==> config.mk <==
export PLATFORM = asap7
export DESIGN_NAME = imm_instr_encoder
export DESIGN_NICKNAME = d
export VERILOG_FILES = /design/src/rtl/imm_instr_encoder.sv
export SDC_FILE = /design/constraint.sdc
export NUM_CORES = 1
export LEC_CHECK = 0
export BUFFER_PORTS_ARGS = -buffer_cell BUFx2_ASAP7_75t_R
export CAP_MARGIN = 5
export CORE_ASPECT_RATIO = 0.9
export CORE_UTILIZATION = 61
export CORNER = BC
export CTS_CLUSTER_DIAMETER = 15
export DETAILED_ROUTE_END_ITERATION = 12
export MAX_ROUTING_LAYER = M5
export PLACE_DENSITY = 0.89
export SYNTH_ARGS = -nofsm -noshare
export SYNTH_HDL_FRONTEND = slang
export SYNTH_SLANG_ARGS = --single-unit
==> constraint.sdc <==
# times in ps, capacitances in fF
create_clock -name i_clk -period 300 [get_ports i_clk]
set_input_delay 30 -clock i_clk [delete_from_list [all_inputs] [get_ports i_clk]]
set_output_delay 30 -clock i_clk [all_outputs]
set_load 1 [all_outputs]
==> src/rtl/imm_instr_encoder.sv <==
// Immediate instruction encoder: packs opcode/fields/immediate into a 16-bit word and streams it to IMEM.
// Optional build macro IMM_ENC_SATURATE_EN clamps out-of-range immediates instead of dropping them.
`timescale 1ns/1ps
module imm_instr_encoder #(
  parameter int ADDR_W   = 8,
  parameter int PROG_LEN = 256
) (
  input  logic              i_clk,
  input  logic              i_rst_n,
  input  logic              i_start,
  input  logic [ADDR_W-1:0] i_base_addr,
  input  logic              i_in_valid,
  output logic              o_in_ready,
  input  logic [3:0]        i_opcode,
  input  logic [1:0]        i_imm_src,
  input  logic [15:0]       i_base_fields,
  input  logic [7:0]        i_imm_in,
  output logic              o_out_valid,
  input  logic              i_out_ready,
  output logic [ADDR_W-1:0] o_imem_addr,
  output logic [15:0]       o_imem_wdata,
  output logic              o_out_last,
  output logic              o_err,
  output logic [7:0]        o_err_count
);

  localparam logic [ADDR_W-1:0] LAST_CNT = ADDR_W'(PROG_LEN - 1);

  // Handshakes: a transfer happens on a clock edge where valid && ready are both high;
  // valid never depends on ready, and payload is held stable while valid && !ready.
  logic              r_s1_valid;
  logic [15:0]       r_s1_word;
  logic              r_out_valid;
  logic [ADDR_W-1:0] r_imem_addr;
  logic [15:0]       r_imem_wdata;
  logic              r_out_last;
  logic              r_err;
  logic [7:0]        r_err_count;
  logic [ADDR_W-1:0] r_next_addr;
  logic [ADDR_W-1:0] r_base;
  logic [ADDR_W-1:0] r_cnt;

  logic signed [7:0] w_imm_s;
  logic [5:0]        w_field;
  logic [15:0]       w_word;
  logic              w_class_err;
  logic              w_range_err;
  logic              w_emit;
  logic              w_count_err;
  logic              w_s2_free;
  logic              w_s1_move;
  logic              w_accept;

  assign w_imm_s = i_imm_in;

  always_comb begin
    w_word        = i_base_fields;
    w_word[15:12] = i_opcode;
    w_field       = i_imm_in[5:0];
    w_class_err   = 1'b0;
    w_range_err   = 1'b0;
    case (i_imm_src)
      2'b00: begin
        if (i_opcode == 4'b1010)      w_word[8:1]  = i_imm_in;
        else if (i_opcode == 4'b1101) w_word[11:4] = i_imm_in;
        else                          w_class_err  = 1'b1;
      end
      2'b01: begin
        if (w_imm_s < 8'sd0) begin
          w_range_err = 1'b1;
          w_field     = 6'd0;
        end else if (w_imm_s > 8'sd63) begin
          w_range_err = 1'b1;
          w_field     = 6'd63;
        end
        w_word[5:0] = w_field;
      end
      2'b10: begin
        if (w_imm_s < 8'sd0) begin
          w_range_err = 1'b1;
          w_field     = 6'd0;
        end else if (w_imm_s > 8'sd7) begin
          w_range_err = 1'b1;
          w_field     = 6'd7;
        end
        w_word[5:3] = w_field[2:0];
      end
      default: begin
        if (w_imm_s < -8'sd16) begin
          w_range_err = 1'b1;
          w_field     = 6'b010000;
        end else if (w_imm_s > 8'sd15) begin
          w_range_err = 1'b1;
          w_field     = 6'b001111;
        end
        w_word[5:1] = w_field[4:0];
      end
    endcase
  end

`ifdef IMM_ENC_SATURATE_EN
  assign w_emit      = !w_class_err;
  assign w_count_err = w_class_err;
`else
  assign w_emit      = !w_class_err && !w_range_err;
  assign w_count_err = w_class_err || w_range_err;
`endif

  assign w_s2_free  = !r_out_valid || i_out_ready;
  assign w_s1_move  = r_s1_valid && w_s2_free && !i_start;
  assign o_in_ready = !i_start && (!r_s1_valid || w_s2_free);
  assign w_accept   = i_in_valid && o_in_ready;

  always_ff @(posedge i_clk) begin
    if (!i_rst_n) begin
      r_s1_valid   <= 1'b0;
      r_s1_word    <= '0;
      r_out_valid  <= 1'b0;
      r_imem_addr  <= '0;
      r_imem_wdata <= '0;
      r_out_last   <= 1'b0;
      r_err        <= 1'b0;
      r_err_count  <= '0;
      r_next_addr  <= '0;
      r_base       <= '0;
      r_cnt        <= '0;
    end else begin
      // Illegal requests are consumed here and never occupy S1.
      if (w_accept) begin
        r_s1_valid <= w_emit;
        r_s1_word  <= w_word;
        if (w_class_err || w_range_err) r_err <= 1'b1;
        if (w_count_err && r_err_count != 8'hFF) r_err_count <= r_err_count + 8'd1;
      end else if (w_s1_move || i_start) begin
        r_s1_valid <= 1'b0;
      end

      if (w_s1_move) begin
        r_out_valid  <= 1'b1;
        r_imem_addr  <= r_next_addr;
        r_imem_wdata <= r_s1_word;
        r_out_last   <= (r_cnt == LAST_CNT);
        if (r_cnt == LAST_CNT) begin
          r_cnt       <= '0;
          r_next_addr <= r_base;
        end else begin
          r_cnt       <= r_cnt + ADDR_W'(1);
          r_next_addr <= r_next_addr + ADDR_W'(1);
        end
      end else if (i_out_ready) begin
        r_out_valid <= 1'b0;
      end

      // A pending S2 word keeps its address; the new base applies to the next word.
      if (i_start) begin
        r_base      <= i_base_addr;
        r_next_addr <= i_base_addr;
        r_cnt       <= '0;
        r_err       <= 1'b0;
        r_err_count <= '0;
      end
    end
  end

  assign o_out_valid  = r_out_valid;
  assign o_imem_addr  = r_imem_addr;
  assign o_imem_wdata = r_imem_wdata;
  assign o_out_last   = r_out_last;
  assign o_err        = r_err;
  assign o_err_count  = r_err_count;

endmodule

==> summary.md, run 1 <==
| Metric | Value |
|---|---|
| Setup Fix Bufs, Post-CTS | `0` |
| Gate power share | `14.0%` |
| Die width | `around 12 um` |
| Clock Latency Late Sink | `48 ps` |
| Post-Route WL | `about 1.0 mm` |
| # port buffers | `74` |
| # DRC | `0` |
| Clock share of power | `between 30% and 40%` |
| # diodes | `0` |
| Synth unique cells | `28` |
| Depth of the most critical reg-to-reg path | `5` |
| Gr ovfl total | `0` |
| H-tree depth | `3` |
| Syn avg cell area | `between 0.1 and 0.15 um2` |
| Initial DRT Pass Iterations | `6` |
| First-pass GRT wire length | `about 1.7 mm` |
| Slew Limit Fails | `0` |
| Share of the synthesized area in the top cell type | `roughly two fifths` |
| Post_cts resized | `0` |
| Slew @ Worst Pin | `between 100 and 150 ps` |
| Final core occ | `between 70% and 80%` |
| Clock sink count | `76` |
| Status | `completed` |
| Clock slew at reported path FFs | `between 30 and 40 ps` |
| RSZ-0062 raised after global routing | `no` |
| Initial DRC Count | `~130` |
| Top-count cell post-synth | `DFFHQNx1` |
| Root buffer cell | `BUFx2` |
| Area leader, netlist | `DFFHQNx1` |
| Final #Nets | `between 500 and 600` |
| CP Capture Type | `register` |
| Seq pwr share | `52.4%` |
| Post-route ant nets | `0` |
| Final Setup Violations | `0` |
| Final period util | `between 70 and 80%` |
| Full die area | `approximately 130 um2` |
| Seq cells post-synth | `76` |
| Net Count, Synth | `around 490` |
| Int Power | `roughly 0.57 mW` |
| Setup CP Type | `register to register` |
| Ys async rst share | `0%` |
| Chip height | `between 10 and 15 um` |
| Filler Cell Count | `around 480` |
| Std-Cell Rows | `33` |
| Setup TNS | `0 ps` |
| CTS tree | `done` |
| WL per Instance | `roughly 1.7 um` |
| Crit Path Max Fanout | `16` |
| Starting Density | `around 63%` |
| Largest net degree at the start of global routing | `42` |
| # hold bufs at CTS | `0` |
| Vias in the first global route | `3,850` |
| Setup Slack @ Placement | `about 60 ps` |
| Final WS setup | `62.8 ps` |
| Leak | `41.4 nW` |
| Final hold vios | `0` |
| Hold path cells | `3` |
| Seq/Total Area, Yosys | `39.3%` |
| Mapped Area | `~56 um2` |
| CTS Buf Count | `9` |
| GR Util All Layers | `around an eighth` |
| Vias per cell | `a little over 7` |
| Cells after Synth | `between 400 and 500` |
| Ys flop type | `DFFHQNx1` |
| Setup crit start kind | `register` |
| Synth area leaders | `DFFHQNx1 39%, OA211x2 11%, NAND2x1 8.4%, AO21x1 4.7%, INVx1 4.6%` |
| Vias after detailed routing | `4,142` |
| Worst Skew | `~4.6 ps` |
| CP Data Required Time | `~340 ps` |
| VDD IR max | `5100 uV` |
| Slew headroom | `67.6%` |
| Post-synth top cells | `76 x DFFHQNx1, 59 x INVx1, 54 x NAND2x1, 54 x OA211x2, 30 x AO21x1` |
| Switch Pwr | `approximately 0.21 mW` |
| IO Count | `79` |
| RD Place Congestion | `0.590` |
| Fmax | `4.22 GHz` |
| Synth warn | `1` |
| Sw Share | `approximately a quarter` |
| CTS Buffer Depth | `2` |
| Share of cells above drive strength 1 | `between 30% and 40%` |
| Hold Crit Class | `input pin to register` |
| Max-capacitance violation count | `0` |
| PD cells | `between 10,000 and 15,000 mW/mm2` |
| Core footprint | `approximately 90 um2` |
| Crit path DAT | `276 ps` |
| DP Wirelength | `about 770 um` |
| Area grow syn2layout | `13.2%` |
| Tmin final | `approximately 240 ps` |
==> kinds of logic (layout without fill, tap and decap cells) <==
group,Yosys count,count (layout),synth area share (%)
DFF,76,76,39.3
buffers and inverters,81,152,7.95
xor gates and xnor gates,9,9,2.56
and+or+nand+nor,159,159,25.7
AOI/OAI and AO/OA,124,124,24.4
==> power groups by stage <==
stage	Sequential (mW)	Combinational (mW)	Clock (mW)
3_3_place_gp	0.424	0.108	0
3_5_place_dp	0.424	0.109	0
4_1_cts	0.409	0.109	0.265
6_report	0.409	0.110	0.263
5_1_grt	0.411	0.115	0.274
2_1_floorplan	0.422	0.0866	0
==> stage by stage <==
step | instances | hold WS (ps) | total power [mW] | area [um2]
after CTS | 586 | 0.180 | 0.784 | 63.8
after detailed placement | 570 | 41.1 | 0.533 | 62.0
after floorplan | 449 | 34.8 | 0.509 | 56.3
after global routing | 586 | 0.138 | 0.800 | 63.8
final | 586 | 1.42 | 0.782 | 63.8
after global placement | 570 | 40.0 | 0.532 | 62.0
==> area by class of cell <==
| cell class | instances | area [um2] | share of cell area, % |
|---|---|---|---|
| multi-input combinational | 292 | 29.7 | 46.6 |
| sequential | 76 | 22.2 | 34.8 |
| timing repair buffer | 77 | 5.66 | 8.87 |
| inverter | 59 | 2.58 | 4.05 |
| tap | 66 | 1.92 | 3.02 |
| clock buffer | 12 | 1.40 | 2.20 |
| clock inverter | 4 | 0.335 | 0.526 |
==> critical path, cell delays in order, from the launching register on <==
cell and delay, ps:
DFFHQNx1 48, OR4x1 35, OR5x1 73, OA211x2 41
INVx1 7, AND4x1 21
==> worst paths after layout <==
| check | start | end | slack, ps |
|---|---|---|---|
| hold / removal | i_in_valid | r_s1_valid | 1 |
| hold reg to reg | o_err_count[5] | o_err_count[5] | 42 |
| setup reg to reg | r_cnt[4] | r_next_addr[1] | 63 |
| setup / recovery | r_cnt[4] | r_next_addr[1] | 63 |
==> placed cells by master, fill, tap and decap left out, types with 2 or more instances in the layout <==
cell and n:
OR3x1 14, AO21x1 30, INVx1 59, XNOR2x2 3, NAND2x1 54, AOI211x1 3
OA211x2 54, AND3x1 18, OA21x2 12, OR4x1 7, OR2x4 2, AND4x1 6
AND5x1 4, AND2x2 26, BUFx2 84, OR2x2 9, AOI21x1 5, INVx3 3
BUFx3 3, OR5x1 4, DFFHQNx1 76, AO221x1 5, XOR2x2 6, AO32x1 4
OAI21x1 10, NOR2x1 13
==> state kept, by name, summed over array words and instances, names as in the netlist <==
register      flops
r_s1_word        16
r_next_addr       8
o_err_count       8
r_s1_valid        1
r_base            8
o_imem_addr       8
r_cnt             8
o_out_valid       1
o_out_last        1
o_err             1
o_imem_wdata     16
==> per-layer routing <==
metal,part of all wire (%),GRT usage (%),vias up,routed length (um)
M7,0,-,-,0
M6,0,-,0,0
M5,4.7,3.28,0,48
M4,9.4,2.70,54,96
M3,46,17.8,244,467
M2,40,22.1,2160,405
M1,-,-,1684,-
(Power assumes the default switching activity.)
==> inputs of run 2 (changes only) <==
--- a/config.mk
+++ b/config.mk
@@ -5,15 +5,16 @@
 export SDC_FILE = /design/constraint.sdc
 export NUM_CORES = 1
 export LEC_CHECK = 0
+export ABC_AREA = 1
 export BUFFER_PORTS_ARGS = -buffer_cell BUFx2_ASAP7_75t_R
 export CAP_MARGIN = 5
 export CORE_ASPECT_RATIO = 0.9
-export CORE_UTILIZATION = 61
+export CORE_UTILIZATION = 52
 export CORNER = BC
 export CTS_CLUSTER_DIAMETER = 15
 export DETAILED_ROUTE_END_ITERATION = 12
 export MAX_ROUTING_LAYER = M5
-export PLACE_DENSITY = 0.89
+export PLACE_DENSITY = 0.81
 export SYNTH_ARGS = -nofsm -noshare
 export SYNTH_HDL_FRONTEND = slang
 export SYNTH_SLANG_ARGS = --single-unit
==> constraint.sdc (replaced) <==
# times in ps, capacitances in fF
create_clock -name i_clk -period 210 [get_ports i_clk]
set_input_delay 21 -clock i_clk [delete_from_list [all_inputs] [get_ports i_clk]]
set_output_delay 21 -clock i_clk [all_outputs]
set_load 1 [all_outputs]
==> run 2 against run 1 <==
Area after synthesis is 8.9% higher. Largest power group unchanged. Highest routed layer unchanged. Clock skew is 1.6 ps lower. Core utilization is 6.2 points lower. First-iteration DRC count is 35% lower. Non-clock buffer count is 42 higher. Via count is 8.7% higher. Global-route usage is 0.47 points lower. Clock power is 88% higher. Largest cell class unchanged. Sequential cell count stayed put.
==> summary.md, run 2 <==
| Metric | Value |
|---|---|
| Initial DRC Count | `85 (was 131)` |
| Fmax | `5.16 GHz (was 4.22 GHz)` |
| Chip height | `12.3 um (was 11.1 um)` |
| Commonest non-fill, non-tap cells in the layout | `104 x BUFx2, 79 x AO21x1, 77 x INVx1 (was 84 x BUFx2, 76 x DFFHQNx1, 59 x INVx1)` |
| Start point of the worst hold path | `i_rst_n (was i_in_valid)` |
| WL per Instance | `1.66 um (was 1.74 um)` |
| DRT M2 WL | `473 um (was 405 um)` |
| H-tree depth | `3 (unchanged)` |
| RSZ-0062 raised after global routing | `no (unchanged)` |
| Die width | `13.4 um (was 12.1 um)` |
| Status | `completed (unchanged)` |
| Filler Cell Count | `626 (was 475)` |
| Share of cells above drive strength 1 | `35.5% (was 39.8%)` |
| Post-Route WL | `1.16 mm (was 1.02 mm)` |
| GR Util All Layers | `11.7% (was 12.2%)` |
| Setup Fix Bufs, Post-CTS | `0 (unchanged)` |
| Slew headroom | `70.7% (was 67.6%)` |
| Hold slack | `2.33 ps (was 1.42 ps)` |
| Top-count cell post-synth | `AO21x1 (was DFFHQNx1)` |
| Tmin final | `194 ps (was 237 ps)` |
| M2 Track Usage GR | `20.8% (was 22.1%)` |
| Seq/Total Area, Yosys | `36.1% (was 39.3%)` |
| Post-synth top cells | `79 x AO21x1, 77 x INVx1, 76 x DFFHQNx1, 60 x AOI21x1, 35 x OA21x2 (was 76 x DFFHQNx1, 59 x INVx1, 54 x NAND2x1, 54 x OA211x2, 30 x AO21x1)` |
| Clock Latency Late Sink | `49 ps (was 48 ps)` |
| Global route hottest layer | `M2 (unchanged)` |
| Setup CP Type | `register to register (unchanged)` |
| M4 wire len | `94 um (was 96 um)` |
| Mapped Area | `61.3 um2 (was 56.3 um2)` |
| Full die area | `165 um2 (was 135 um2)` |
| Setup crit start kind | `register (unchanged)` |
| Synth warn | `1 (unchanged)` |
| Synth area leaders | `DFFHQNx1 36%, AOI21x1 11%, AO21x1 11%, OA21x2 5.8%, INVx1 5.5% (was DFFHQNx1 39%, OA211x2 11%, NAND2x1 8.4%, AO21x1 4.7%, INVx1 4.6%)` |
| Clock sink count | `76 (unchanged)` |
| R2r startpoint | `o_out_valid (was r_cnt[4])` |
| # diodes | `0 (unchanged)` |
| Max-capacitance violation count | `0 (unchanged)` |
| Global routing usage on M4 | `3.20% (was 2.70%)` |
| Slew Limit Fails | `0 (unchanged)` |
| # port buffers | `74 (unchanged)` |
| GR Util M3 | `17.4% (was 17.8%)` |
| Slew @ Worst Pin | `93.9 ps (was 104 ps)` |
| Largest net degree at the start of global routing | `34 (was 42)` |
| Hold Crit Class | `input pin to register (unchanged)` |
| Gr ovfl total | `0 (unchanged)` |
| Final core occ | `64.6% (was 70.9%)` |
| CP Data Required Time | `251 ps (was 339 ps)` |
| Crit Path Max Fanout | `17 (was 16)` |
| Vias per cell | `6.43 (was 7.07)` |
| Final hold vios | `0 (unchanged)` |
| Std-Cell Rows | `37 (was 33)` |
| Final Power | `1.27 mW (was 0.782 mW)` |
| Ys flop type | `DFFHQNx1 (unchanged)` |
| Depth of the most critical reg-to-reg path | `9 (was 5)` |
| CTS tree | `done (unchanged)` |
| Net Count, Synth | `554 (was 492)` |
| # DRC | `0 (unchanged)` |
| Final period util | `92.3% (was 79.1%)` |
| Area grow syn2layout | `20.0% (was 13.2%)` |
| DP Wirelength | `874 um (was 770 um)` |
| R2R Setup Slk | `16 ps (was 63 ps)` |
| Area leader, netlist | `DFFHQNx1 (unchanged)` |
| Share of the synthesized area in the top cell type | `36.1% (was 39.3%)` |
| Core footprint | `114 um2 (was 90.0 um2)` |
| Final Setup Violations | `0 (unchanged)` |
| Seq cells post-synth | `76 (unchanged)` |
| Ys async rst share | `0% (unchanged)` |
| Hold path cells | `2 (was 3)` |
| IO Count | `79 (unchanged)` |
| First-pass GRT wire length | `1.94 mm (was 1.70 mm)` |
| Post-route ant nets | `0 (unchanged)` |
| RR Endpoint | `r_s1_word[9] (was r_next_addr[1])` |
| CTS Buf Count | `9 (unchanged)` |
| Syn avg cell area | `0.120 um2 (was 0.125 um2)` |
| Hold Path End | `o_out_valid (was r_s1_valid)` |
| M3 wire length | `552 um (was 467 um)` |
| RD Place Congestion | `0.555 (was 0.590)` |
| Cells after Synth | `511 (was 449)` |
| Vias after detailed routing | `4,502 (was 4,142)` |
| Synth unique cells | `25 (was 28)` |
| Leak | `44.7 nW (was 41.4 nW)` |
| Setup TNS | `0 ps (unchanged)` |
| Commonest non-fill, non-tap cell in the layout | `BUFx2 (unchanged)` |
| Root buffer cell | `BUFx4 (was BUFx2)` |
| CP Capture Type | `register (unchanged)` |
| Post_cts resized | `0 (unchanged)` |
| Vias in the first global route | `4,357 (was 3,850)` |
| Final #Nets | `664 (was 558)` |
| Worst Skew | `3.02 ps (was 4.63 ps)` |
| Starting Density | `53.9% (was 62.6%)` |
| Crit path DAT | `235 ps (was 276 ps)` |
| CTS Buffer Depth | `2 (unchanged)` |
| VDD IR max | `5590 uV (was 5100 uV)` |
| Clock slew at reported path FFs | `20 ps (was 30 ps)` |
| PD cells | `17,200 mW/mm2 (was 12,300 mW/mm2)` |
| Initial DRT Pass Iterations | `3 (was 6)` |
## run 2: worst max-delay path: stages, from the launching register on
cell and delay [ps]:
DFFHQNx1 44, OR2x2 18, INVx1 8, NAND2x1 17
AND2x4 18, NAND2x2 7, BUFx3 23, AO21x1 23
AOI21x1 10, BUFx2 14
## run 2: routing by layer
| metal | part of all wire, % | vias to the layer above |
|---|---|---|
| M1 | - | 1884 |
| M4 | 8.1 | 48 |
| M2 | 41 | 2351 |
| M6 | 0 | 0 |
| M5 | 3.4 | 0 |
| M7 | 0 | - |
| M3 | 48 | 219 |
## run 2: how the worst max path moves through the flow
stage / from / to / slack [ps]
4_1_cts: o_out_valid / r_s1_word[11] / 19
6_report: o_out_valid / r_s1_word[9] / 16
2_1_floorplan: o_err_count[0] / o_err_count[0] / 24
3_5_place_dp: r_next_addr[0] / r_next_addr[7] / 18
3_3_place_gp: r_next_addr[0] / r_next_addr[7] / 22
5_1_grt: o_out_valid / r_s1_word[11] / 10
## run 2: stage by stage
stage,instances,cell area [um2],setup WS [ps]
final,700,73.6,16.1
after global routing,700,73.6,9.65
after CTS,700,73.6,19.1
after detailed placement,654,68.8,17.8
after global placement,654,68.8,22.1
after floorplan,511,61.3,23.7
## run 2: cell families after synthesis
logic type | after synthesis | share of synthesized area (%)
flops | 76 | 36.1
xor+xnor | 12 | 3.14
buf+inv | 104 | 8.58
compound gates | 198 | 33.3
simple gates | 121 | 18.9
## run 2: report_power, final
part           switching (mW)  total [mW]  internal (mW)
logic                  0.0994       0.191         0.0917
registers              0.0160       0.583          0.567
clock network           0.220       0.494          0.274
## run 2: final cells by class
class / instances / area (um2) / share of cell area [%]
clock inverters: 4 / 0.583 / 0.793
clock buffers: 12 / 2.03 / 2.75
inverters: 84 / 3.79 / 5.15
repair buffers: 119 / 8.95 / 12.2
flip-flops and latches: 76 / 22.2 / 30.1
multi-input cells: 331 / 33.9 / 46.1
well taps: 74 / 2.16 / 2.93
## run 2: what timing repair did
action                                  4_1_cts  5_1_grt
hold endpoints to repair                     31        0
endpoints found under the setup margin        0        0
hold buffers                                 30        0
==> inputs of run 3 (changes only) <==
--- a/config.mk
+++ b/config.mk
@@ -14,7 +14,8 @@
 export CTS_CLUSTER_DIAMETER = 15
 export DETAILED_ROUTE_END_ITERATION = 12
 export MAX_ROUTING_LAYER = M5
-export PLACE_DENSITY = 0.81
+export PLACE_DENSITY = 0.76
+export RECOVER_POWER = 25
 export SYNTH_ARGS = -nofsm -noshare
 export SYNTH_HDL_FRONTEND = slang
 export SYNTH_SLANG_ARGS = --single-unit
==> run 3 against run 2 <==
Total power decreased by 1.3%. Clock skew decreased by 0.24 ps. Setup slack improved by 5.1 ps. Sequential power about the same. Sequential cell count unchanged. Register-to-register slack improved by 5 ps. Sequential share of layout area increased by 0.20 points. Hold slack improved by 1.4 ps. Clock-buffer cell count unchanged. Combinational power about the same. Clock power decreased by 3%. Via count increased by 0.11%. Largest power group unchanged.
==> summary.md, run 3 (synthesis results as in run 2) <==
| Metric | Value |
|---|---|
| Chip height | `12.3 um (unchanged)` |
| Setup Fix Bufs, Post-CTS | `0 (unchanged)` |
| Clock share of power | `38.3% (was 39.0%)` |
| Post-Route WL | `1.15 mm (was 1.16 mm)` |
| Initial DRC Count | `44 (was 85)` |
| WL per Instance | `1.65 um (was 1.66 um)` |
| Slew @ Worst Pin | `92.9 ps (was 93.9 ps)` |
| M4 wire len | `89 um (was 94 um)` |
| Crit path DAT | `229 ps (was 235 ps)` |
| Setup TNS | `0 ps (unchanged)` |
| Crit Path Max Fanout | `4 (was 17)` |
| # diodes | `0 (unchanged)` |
| Share of cells above drive strength 1 | `35.2% (was 35.5%)` |
| Core footprint | `114 um2 (unchanged)` |
| Slew Limit Fails | `0 (unchanged)` |
| Hold Crit Class | `input pin to register (unchanged)` |
| CTS Buf Count | `9 (unchanged)` |
| Status | `completed (unchanged)` |
| Seq pwr share | `46.6% (was 46.0%)` |
| DP Wirelength | `863 um (was 874 um)` |
| Initial DRT Pass Iterations | `3 (unchanged)` |
| PD cells | `17,100 mW/mm2 (was 17,200 mW/mm2)` |
| # hold bufs at CTS | `26 (was 30)` |
| Cell Area, Placed | `68.7 um2 (was 68.8 um2)` |
| VDD IR max | `5330 uV (was 5590 uV)` |
| Setup crit start kind | `register (unchanged)` |
| First-pass GRT wire length | `1.93 mm (was 1.94 mm)` |
| Clock slew at reported path FFs | `19 ps (was 20 ps)` |
| Most Frequent Cell on Critical Path | `NOR2x1` |
| CP Capture Type | `register (unchanged)` |
| Final #Nets | `662 (was 664)` |
| Non-filler cells, final | `697 (was 700)` |
| Setup CP Type | `register to register (unchanged)` |
| Gate power share | `15.2% (was 15.1%)` |
| Full die area | `165 um2 (unchanged)` |
| Top delay family on crit path | `simple AND/OR/NAND/NOR gates (unchanged)` |
| Final Setup Violations | `0 (unchanged)` |
| Post-route ant nets | `0 (unchanged)` |
| Crit-path slowest cell | `DFFHQNx1 (unchanged)` |
| Vias per cell | `6.47 (was 6.43)` |
| Switch Pwr | `0.323 mW (was 0.335 mW)` |
| Commonest non-fill, non-tap cells in the layout | `104 x BUFx2, 79 x AO21x1, 77 x INVx1 (unchanged)` |
| Area grow syn2layout | `19.2% (was 20.0%)` |
| M3 wire length | `541 um (was 552 um)` |
| Worst Skew | `2.78 ps (was 3.02 ps)` |
| Tmin final | `189 ps (was 194 ps)` |
| Hold slack | `3.72 ps (was 2.33 ps)` |
| Placed cells | `653 (was 654)` |
| GR Util All Layers | `11.6% (was 11.7%)` |
| Slew headroom | `71.0% (was 70.7%)` |
| Post_cts resized | `0 (unchanged)` |
| Fmax | `5.30 GHz (was 5.16 GHz)` |
| Max-capacitance violation count | `0 (unchanged)` |
| Clock sink count | `76 (unchanged)` |
| H-tree depth | `3 (unchanged)` |
| Largest net degree at the start of global routing | `41 (was 34)` |
| Std-Cell Rows | `37 (unchanged)` |
| Clock Latency Late Sink | `48 ps (was 49 ps)` |
| # port buffers | `74 (unchanged)` |
| Final period util | `89.9% (was 92.3%)` |
| Final Power | `1.25 mW (was 1.27 mW)` |
| CTS Buffer Depth | `2 (unchanged)` |
| Starting Density | `53.9% (unchanged)` |
| Die width | `13.4 um (unchanged)` |
| Final core occ | `64.2% (was 64.6%)` |
| Crit-path cells | `NOR2x1 -> NAND2x1 -> NOR2x1 -> NAND2x1 -> NOR2x1 -> XNOR2x2 -> OAI21x1 -> AOI21x1 (was OR2x2 -> INVx1 -> NAND2x1 -> AND2x4 -> NAND2x2 -> BUFx3 -> AO21x1 -> AOI21x1 -> BUFx2)` |
| WP buf/inv | `0 (was 3)` |
| RSZ-0062 raised after global routing | `no (unchanged)` |
| Sw Share | `25.8% (was 26.4%)` |
| Top layer used by detailed routing | `M5 (unchanged)` |
| Max incr delay on CP | `49 ps (was 44 ps)` |
| Leak | `44.5 nW (was 44.7 nW)` |
| Root buffer cell | `BUFx4 (unchanged)` |
| DRT M2 WL | `479 um (was 473 um)` |
| Setup Slack @ Placement | `19.3 ps (was 17.8 ps)` |
| CP Data Required Time | `251 ps (about the same)` |
| RD Place Congestion | `0.561 (was 0.555)` |
| Vias after detailed routing | `4,507 (was 4,502)` |
| Final hold vios | `0 (unchanged)` |
| IO Count | `79 (unchanged)` |
| Gr ovfl total | `0 (unchanged)` |
| Int Power | `0.928 mW (was 0.933 mW)` |
| Post-route cell area | `73.1 um2 (was 73.6 um2)` |
| CTS tree | `done (unchanged)` |
| # DRC | `0 (unchanged)` |
| Final WS setup | `21.2 ps (was 16.1 ps)` |
| Commonest non-fill, non-tap cell in the layout | `BUFx2 (unchanged)` |
| Vias in the first global route | `4,387 (was 4,357)` |
==> run 3: changes by cell type in the layout (fill, tap and decap cells not counted), sizes merged <==
cell	change
BUF	-2
CKINVDC	-1
==> run 3: worst register-to-register path, stage delays in order, from the launching register on <==
cell	delay, ps
DFFHQNx1	49
NOR2x1	20
NAND2x1	22
NOR2x1	17
NAND2x1	18
NOR2x1	15
XNOR2x2	24
OAI21x1	8
AOI21x1	10
==> run 3: area by class of cell <==
| class | count | area, um2 |
|---|---|---|
| clock buffers | 12 | 2.03 |
| multi-input cells | 331 | 33.9 |
| well taps | 74 | 2.16 |
| fillers | 604 | 40.8 |
| inverters | 84 | 3.79 |
| clock inverters | 3 | 0.262 |
| flip-flops and latches | 76 | 22.2 |
| repair buffers | 117 | 8.78 |
==> run 3: per-layer routing <==
metal / vias to the layer above / track usage (%)
M7: - / -
M1: 1879 / -
M4: 54 / 3.35
M6: 0 / -
M2: 2354 / 20.4
M3: 220 / 17.4
M5: 0 / 2.45
==> run 3: worst paths after layout <==
path                        from               to  slack, ps  cells after the start
setup / recovery  r_next_addr[0]   r_next_addr[7]         21                      8
hold / removal           i_rst_n      o_out_valid          4                      2
hold reg to reg     r_s1_word[3]  o_imem_wdata[3]         33                      1
setup reg to reg  r_next_addr[0]   r_next_addr[7]         21                      8
==> run 3: power by group through the flow <==
stage          sequential, mW  combinational, mW  clock, mW
2_1_floorplan           0.602              0.138          0
3_3_place_gp            0.603              0.176          0
3_5_place_dp            0.603              0.178          0
4_1_cts                 0.583              0.189      0.483
5_1_grt                 0.583              0.199      0.498
6_report                0.583              0.190      0.479
